===== config.mk =====
export PLATFORM = ihp-sg13g2
export DESIGN_NAME = flags_reg_flat
export DESIGN_NICKNAME = d
export VERILOG_FILES = /design/src/rtl/flags_reg_if.sv /design/src/rtl/flags_reg.sv /design/src/flat_wrapper.sv
export SDC_FILE = /design/constraint.sdc
export NUM_CORES = 1
export LEC_CHECK = 0
export BUFFER_PORTS_ARGS = -buffer_cell sg13g2_buf_2
export CORE_AREA = 30 30 93 96
export CTS_CLUSTER_DIAMETER = 30
export DETAILED_ROUTE_END_ITERATION = 8
export DIE_AREA = 0 0 123 126
export HOLD_SLACK_MARGIN = 0.05
export PLACE_DENSITY_LB_ADDON = 0.1
export SYNTH_ARGS = -nofsm -noshare
export SYNTH_HDL_FRONTEND = slang
export SYNTH_SLANG_ARGS = --single-unit

===== constraint.sdc =====
create_clock -name i_clk -period 0.8 [get_ports i_clk]
set_input_delay 0.2 -clock i_clk [delete_from_list [all_inputs] [get_ports i_clk]]
set_output_delay 0.2 -clock i_clk [all_outputs]
set_load 0.005 [all_outputs]

===== src/rtl/flags_reg_if.sv =====
// Bus bundle between Execute and the NZCV flags register.
// Execute drives the control and flag inputs; the register returns committed flags and stack status.
interface flags_reg_if #(
    parameter int ALU_FLAGS_WIDTH = 4,
    parameter int PTR_W           = 2
);
    logic [1:0]                 i_FlagWrite_E;
    logic                       i_CondEx_E;
    logic [ALU_FLAGS_WIDTH-1:0] i_ALUFlags;
    logic                       i_stall;
    logic                       i_push;
    logic                       i_pop;
    logic                       i_err_clr;
    logic [ALU_FLAGS_WIDTH-1:0] o_Flags_E;
    logic [PTR_W:0]             o_depth;
    logic                       o_full;
    logic                       o_empty;
    logic                       o_err;

    // Push/pop are single-cycle command pulses sampled on a non-stalled edge;
    // there is no back-pressure, misuse is reported through the sticky o_err instead.
    modport master (
        output i_FlagWrite_E, i_CondEx_E, i_ALUFlags, i_stall, i_push, i_pop, i_err_clr,
        input  o_Flags_E, o_depth, o_full, o_empty, o_err
    );

    modport slave (
        input  i_FlagWrite_E, i_CondEx_E, i_ALUFlags, i_stall, i_push, i_pop, i_err_clr,
        output o_Flags_E, o_depth, o_full, o_empty, o_err
    );
endinterface


===== src/rtl/flags_reg.sv =====
// Architectural NZCV status register with per-group commit and an optional LIFO save/restore
// stack for interrupt entry/exit, built only when FLAGS_STACK_EN is defined.
module flags_reg #(
    parameter int  ALU_FLAGS_WIDTH = 4,
    parameter int  STACK_DEPTH     = 4,
    localparam int PTR_W           = $clog2(STACK_DEPTH)
) (
    input  logic       i_clk,
    input  logic       i_reset,
    flags_reg_if.slave bus
);
    localparam int W = ALU_FLAGS_WIDTH;

    logic [W-1:0] flags_q;
    logic [W-1:0] flags_d;
    logic [W-1:0] flags_wr;
    logic         we_nz;
    logic         we_cv;

    assign we_nz = bus.i_FlagWrite_E[1] & bus.i_CondEx_E & ~bus.i_stall;
    assign we_cv = bus.i_FlagWrite_E[0] & bus.i_CondEx_E & ~bus.i_stall;

    // N,Z live in the top two bits, C,V in the bottom two; each group commits independently.
    always_comb begin
        flags_wr = flags_q;
        if (we_nz) flags_wr[W-1:W-2] = bus.i_ALUFlags[W-1:W-2];
        if (we_cv) flags_wr[1:0]     = bus.i_ALUFlags[1:0];
    end

    always_ff @(posedge i_clk or negedge i_reset) begin
        if (!i_reset) flags_q <= '0;
        else          flags_q <= flags_d;
    end

    assign bus.o_Flags_E = flags_q;

`ifdef FLAGS_STACK_EN
    logic [PTR_W:0] depth_q;
    logic [PTR_W:0] depth_d;
    logic [PTR_W:0] depth_m1;
    logic           err_q;
    logic           err_d;
    logic [W-1:0]   stack_q [STACK_DEPTH];
    logic           full;
    logic           empty;
    logic           push_ok;
    logic           pop_ok;
    logic           err_ev;
    logic           unused_msb;

    assign full     = (depth_q == (PTR_W+1)'(STACK_DEPTH));
    assign empty    = (depth_q == '0);
    assign depth_m1 = depth_q - 1'b1;
    assign push_ok  = bus.i_push & ~bus.i_pop & ~full  & ~bus.i_stall;
    assign pop_ok   = bus.i_pop  & ~bus.i_push & ~empty & ~bus.i_stall;
    assign err_ev   = ~bus.i_stall & ((bus.i_push & bus.i_pop) |
                                      (bus.i_push & full) | (bus.i_pop & empty));
    assign unused_msb = depth_m1[PTR_W];

    // A successful pop overrides any same-cycle flag write.
    always_comb begin
        flags_d = flags_wr;
        depth_d = depth_q;
        err_d   = err_q;
        if (pop_ok) begin
            flags_d = stack_q[depth_m1[PTR_W-1:0]];
            depth_d = depth_m1;
        end else if (push_ok) begin
            depth_d = depth_q + 1'b1;
        end
        if (err_ev)                          err_d = 1'b1;
        else if (bus.i_err_clr & ~bus.i_stall) err_d = 1'b0;
    end

    // Push saves the pre-write flags, not the value being committed this cycle.
    always_ff @(posedge i_clk) begin
        if (push_ok) stack_q[depth_q[PTR_W-1:0]] <= flags_q;
    end

    always_ff @(posedge i_clk or negedge i_reset) begin
        if (!i_reset) begin
            depth_q <= '0;
            err_q   <= 1'b0;
        end else begin
            depth_q <= depth_d;
            err_q   <= err_d;
        end
    end

    assign bus.o_depth = depth_q;
    assign bus.o_full  = full;
    assign bus.o_empty = empty;
    assign bus.o_err   = err_q;
`else
    logic unused_stack_ctl;

    assign flags_d          = flags_wr;
    assign unused_stack_ctl = ^{bus.i_push, bus.i_pop, bus.i_err_clr};
    assign bus.o_depth      = '0;
    assign bus.o_full       = 1'b0;
    assign bus.o_empty      = 1'b1;
    assign bus.o_err        = 1'b0;
`endif
endmodule


===== src/flat_wrapper.sv =====
// flat-port wrapper written by rule: the top's interface ports become plain ports
module flags_reg_flat 
#(
    parameter int  ALU_FLAGS_WIDTH = 4,
    parameter int  STACK_DEPTH     = 4,
    localparam int PTR_W           = $clog2(STACK_DEPTH)
)
  (i_clk, i_reset, bus_i_FlagWrite_E, bus_i_CondEx_E, bus_i_ALUFlags, bus_i_stall, bus_i_push, bus_i_pop, bus_i_err_clr, bus_o_Flags_E, bus_o_depth, bus_o_full, bus_o_empty, bus_o_err);
  flags_reg_if #(.ALU_FLAGS_WIDTH(ALU_FLAGS_WIDTH), .PTR_W(2)) bus_i ();
  input  logic i_clk;
  input  logic i_reset;
  input wire logic [$bits(bus_i.i_FlagWrite_E)-1:0] bus_i_FlagWrite_E;
  input wire logic [$bits(bus_i.i_CondEx_E)-1:0] bus_i_CondEx_E;
  input wire logic [$bits(bus_i.i_ALUFlags)-1:0] bus_i_ALUFlags;
  input wire logic [$bits(bus_i.i_stall)-1:0] bus_i_stall;
  input wire logic [$bits(bus_i.i_push)-1:0] bus_i_push;
  input wire logic [$bits(bus_i.i_pop)-1:0] bus_i_pop;
  input wire logic [$bits(bus_i.i_err_clr)-1:0] bus_i_err_clr;
  output wire logic [$bits(bus_i.o_Flags_E)-1:0] bus_o_Flags_E;
  output wire logic [$bits(bus_i.o_depth)-1:0] bus_o_depth;
  output wire logic [$bits(bus_i.o_full)-1:0] bus_o_full;
  output wire logic [$bits(bus_i.o_empty)-1:0] bus_o_empty;
  output wire logic [$bits(bus_i.o_err)-1:0] bus_o_err;
  assign bus_i.i_FlagWrite_E = bus_i_FlagWrite_E;
  assign bus_i.i_CondEx_E = bus_i_CondEx_E;
  assign bus_i.i_ALUFlags = bus_i_ALUFlags;
  assign bus_i.i_stall = bus_i_stall;
  assign bus_i.i_push = bus_i_push;
  assign bus_i.i_pop = bus_i_pop;
  assign bus_i.i_err_clr = bus_i_err_clr;
  assign bus_o_Flags_E = bus_i.o_Flags_E;
  assign bus_o_depth = bus_i.o_depth;
  assign bus_o_full = bus_i.o_full;
  assign bus_o_empty = bus_i.o_empty;
  assign bus_o_err = bus_i.o_err;
  flags_reg #(.ALU_FLAGS_WIDTH(ALU_FLAGS_WIDTH), .STACK_DEPTH(STACK_DEPTH)) u_core (.i_clk(i_clk), .i_reset(i_reset), .bus(bus_i));
endmodule

==> results.txt <==
* Final routed DRC violation total: 0
* Max Buffers Root-to-Sink: 2
- The worst-case IR drop observed on VDD is between 5000 and 6000 uV.
- Leakage power summed over all cells: 219 nW
- Clock skew after layout: 0 ps
- Highest-delay cell along the critical path: dfrbpq_1
- In this run the worst setup path begins at u_core.bus.o_Flags_E[0].
- After layout, the minimum clock period comes to 604 ps.
- In this run the critical register-to-register path is captured at u_core.bus.o_Flags_E[3].
- Number of tapcells: 0
- First DRT Iteration DRCs: 2
- Clock tree from TritonCTS: done
- CTS built an H-tree with a depth of 1.
* Number of standard cells after synthesis: 18
- Antenna violations before repair: 0
- Data arrival, critical path: 400 ps
- Count of filler cells inserted in the layout: around 310
- Maximum number of pins on one net before global-route repair: 5
- Dividing the synthesized area by the synthesized cell count gives 19.6 um^2.
* Flip-flop and latch count after synthesis: 4
- Post-Syn Area: 352 um^2
- Via count normalized by instance count: 4.59
* Clock-pin transition on the worst setup and hold timing paths: 30 ps
* Worst path required time: 600 ps
- Across all setup checks in the final design, the least slack found is between 150 and 200 ps.
- CP max stage delay: 180 ps
- Starting utilization of the core area: 8.78%
- Worst path buffer plus inverter count: 1
* Critical path, cell by cell: buf_2
- The setup check on the worst reg-to-reg path leaves a slack of 400 ps.
- The tightest hold path in the finished design has a slack of 257 ps.
- Slew margin rel.: 94.3%
* Std-Cell Core Area: 4010 um^2
- Broken down by cell family, the worst path's largest delay share belongs to flip-flops.
* Final Power: 0.528 mW
- The worst register-to-register path has a depth of 1.
- The congestion estimate from routability-driven global placement came to 0.533.
- Critical Path End Type: output pin
* Clk sink count: 4
- Synthesis instantiated 6 different standard cells from the library.
* Vias in the first global route: between 150 and 200
- The floorplan has 17 rows.
* Status: complete, no violations
- Timing analysis after detailed placement gives a worst setup slack of roughly 64 ps.
- Die Area: about 15,000 um^2
- The first global-routing pass estimated 1520 um of wire.
* Antenna fix cells: 0
- Total of endpoints with negative setup slack in the final report: 0
- Hold buffers post-CTS: 0
* Setup repair after global routing missed its margin: no
- PortBufs: 13
- The max-slew violation total from the final report was 0.
* Number of placed instances, taps included: 29
- Startpoint kind of the worst setup timing path: flop
- Slew of the pin with the lowest slew margin: 143 ps
* Die boundary width: 123 um
- Worst hold-check path type: primary input to asynchronous set/reset pin
- Of all nets on the critical path, the largest fanout is 2.
- Fraction of final layout cells sized beyond drive strength 1: 50.0%
- Area growth from synthesis to layout: 37.1%
- The final route contains 147 vias.
* Yosys Warn Count: 1
- After global routing the overflow that remains totals 0.
- For this run, the number of standard cells in the final layout without fillers is 32.
* Top Ports: 23
- Derived from the worst setup path, the maximum achievable clock frequency is approximately 1.7 GHz.
* Critical Path Stages: 1
* Hold violation count in the final report: 0
* Part of the Yosys area used for sequential elements: 55.7%
- Nets: 47
* Routed len/inst: 38.2 um
- The detail route stage leaves a number of antenna-violating nets equal to 0.
- The startpoint identified for the worst register-to-register timing path is u_core.bus.o_Flags_E[3].
* Routed wire length: between 1000 and 1500 um
- Clock buffer count from CTS: 3
* Max-capacitance violation count: 0
- After routing, the total negative slack on setup checks comes to 0 ps.
- TritonRoute pass-1 iters: 2
* Cell at the root of the clock tree: buf_2
- Buffers inserted during post-CTS setup optimization: 0
- Max reg flops: 4
* Worst setup path endpoint: bus_o_Flags_E[0]
- Global routing used 1.18% of the available tracks.
- Die Y-Extent: around 130 um
- For this design the ratio of total power to cell area is ~1100 nW/um^2.
* Number of instances resized during post-cts repair: 0
- The critical path is of the flop to output pin type.
- Clock insertion delay at the later pin of the skew report: between 100 and 150 ps
* Pins over their fanout limit: 0
* Period utilization: between 70% and 80%
synthesized netlist by cell type:
| master | count | share of area, % |
|---|---|---|
| mux2_1 | 4 | 21 |
| nand3b_1 | 2 | 7.2 |
| dfrbpq_1 | 4 | 56 |
| tielo | 1 | 2.1 |
| tiehi | 1 | 2.1 |
| buf_1 | 6 | 12 |
power breakdown:
group / switching [mW] / internal [mW] / total [mW]
Clock: 0.0484 / 0.0730 / 0.122
Combinational: 0.0309 / 0.0499 / 0.0808
Sequential: 0.0105 / 0.315 / 0.325
layer usage:
layer	wire length [um]	up-vias	GRT usage, %
Metal3	766	0	2.86
Metal2	456	69	1.67
Metal4	0	0	0
Metal5	0	-	0
Metal1	-	78	-
worst min path at each step:
stage / slack, ps / end / cells past startpoint
detailed placement: 310 / u_core.bus.o_Flags_E[0] / 1
CTS: 250 / u_core.bus.o_Flags_E[0] / 2
global placement: 310 / u_core.bus.o_Flags_E[0] / 1
global route: 250 / u_core.bus.o_Flags_E[3] / 1
finish: 260 / u_core.bus.o_Flags_E[2] / 1
floorplan: 300 / u_core.bus.o_Flags_E[0] / 0
per-stage QoR:
stage / cell area, um^2 / utilization, %
after global routing: 483 / 12.0
after detailed placement: 455 / 11.4
after global placement: 455 / 11.4
after floorplan: 381 / -
final: 483 / 12.0
after CTS: 483 / 12.0
layout make-up:
class / instances / area [um^2] / share of cell area (%)
Clock buffer: 3 / 27.2 / 5.64
Sequential cell: 4 / 196 / 40.6
Multi-Input combinational cell: 6 / 98.0 / 20.3
Timing Repair Buffer: 13 / 118 / 24.4
Tie cell: 6 / 43.5 / 9.02
cells in the final DEF, fill, tap and decap left out:
master,n
nand3b_1,2
tielo,5
dfrbpq_1,4
tiehi,1
mux2_1,4
buf_2,16
cells by family (layout without fill, tap and decap cells):
logic type / after synthesis / in the layout / synth area share, %
other cells: 2 / 6 / 4.12
flops: 4 / 4 / 55.7
mux: 4 / 4 / 20.6
simple gates: 2 / 2 / 7.22
buf+inv: 6 / 16 / 12.4
Note: power is estimated with default switching activity, not from simulation.
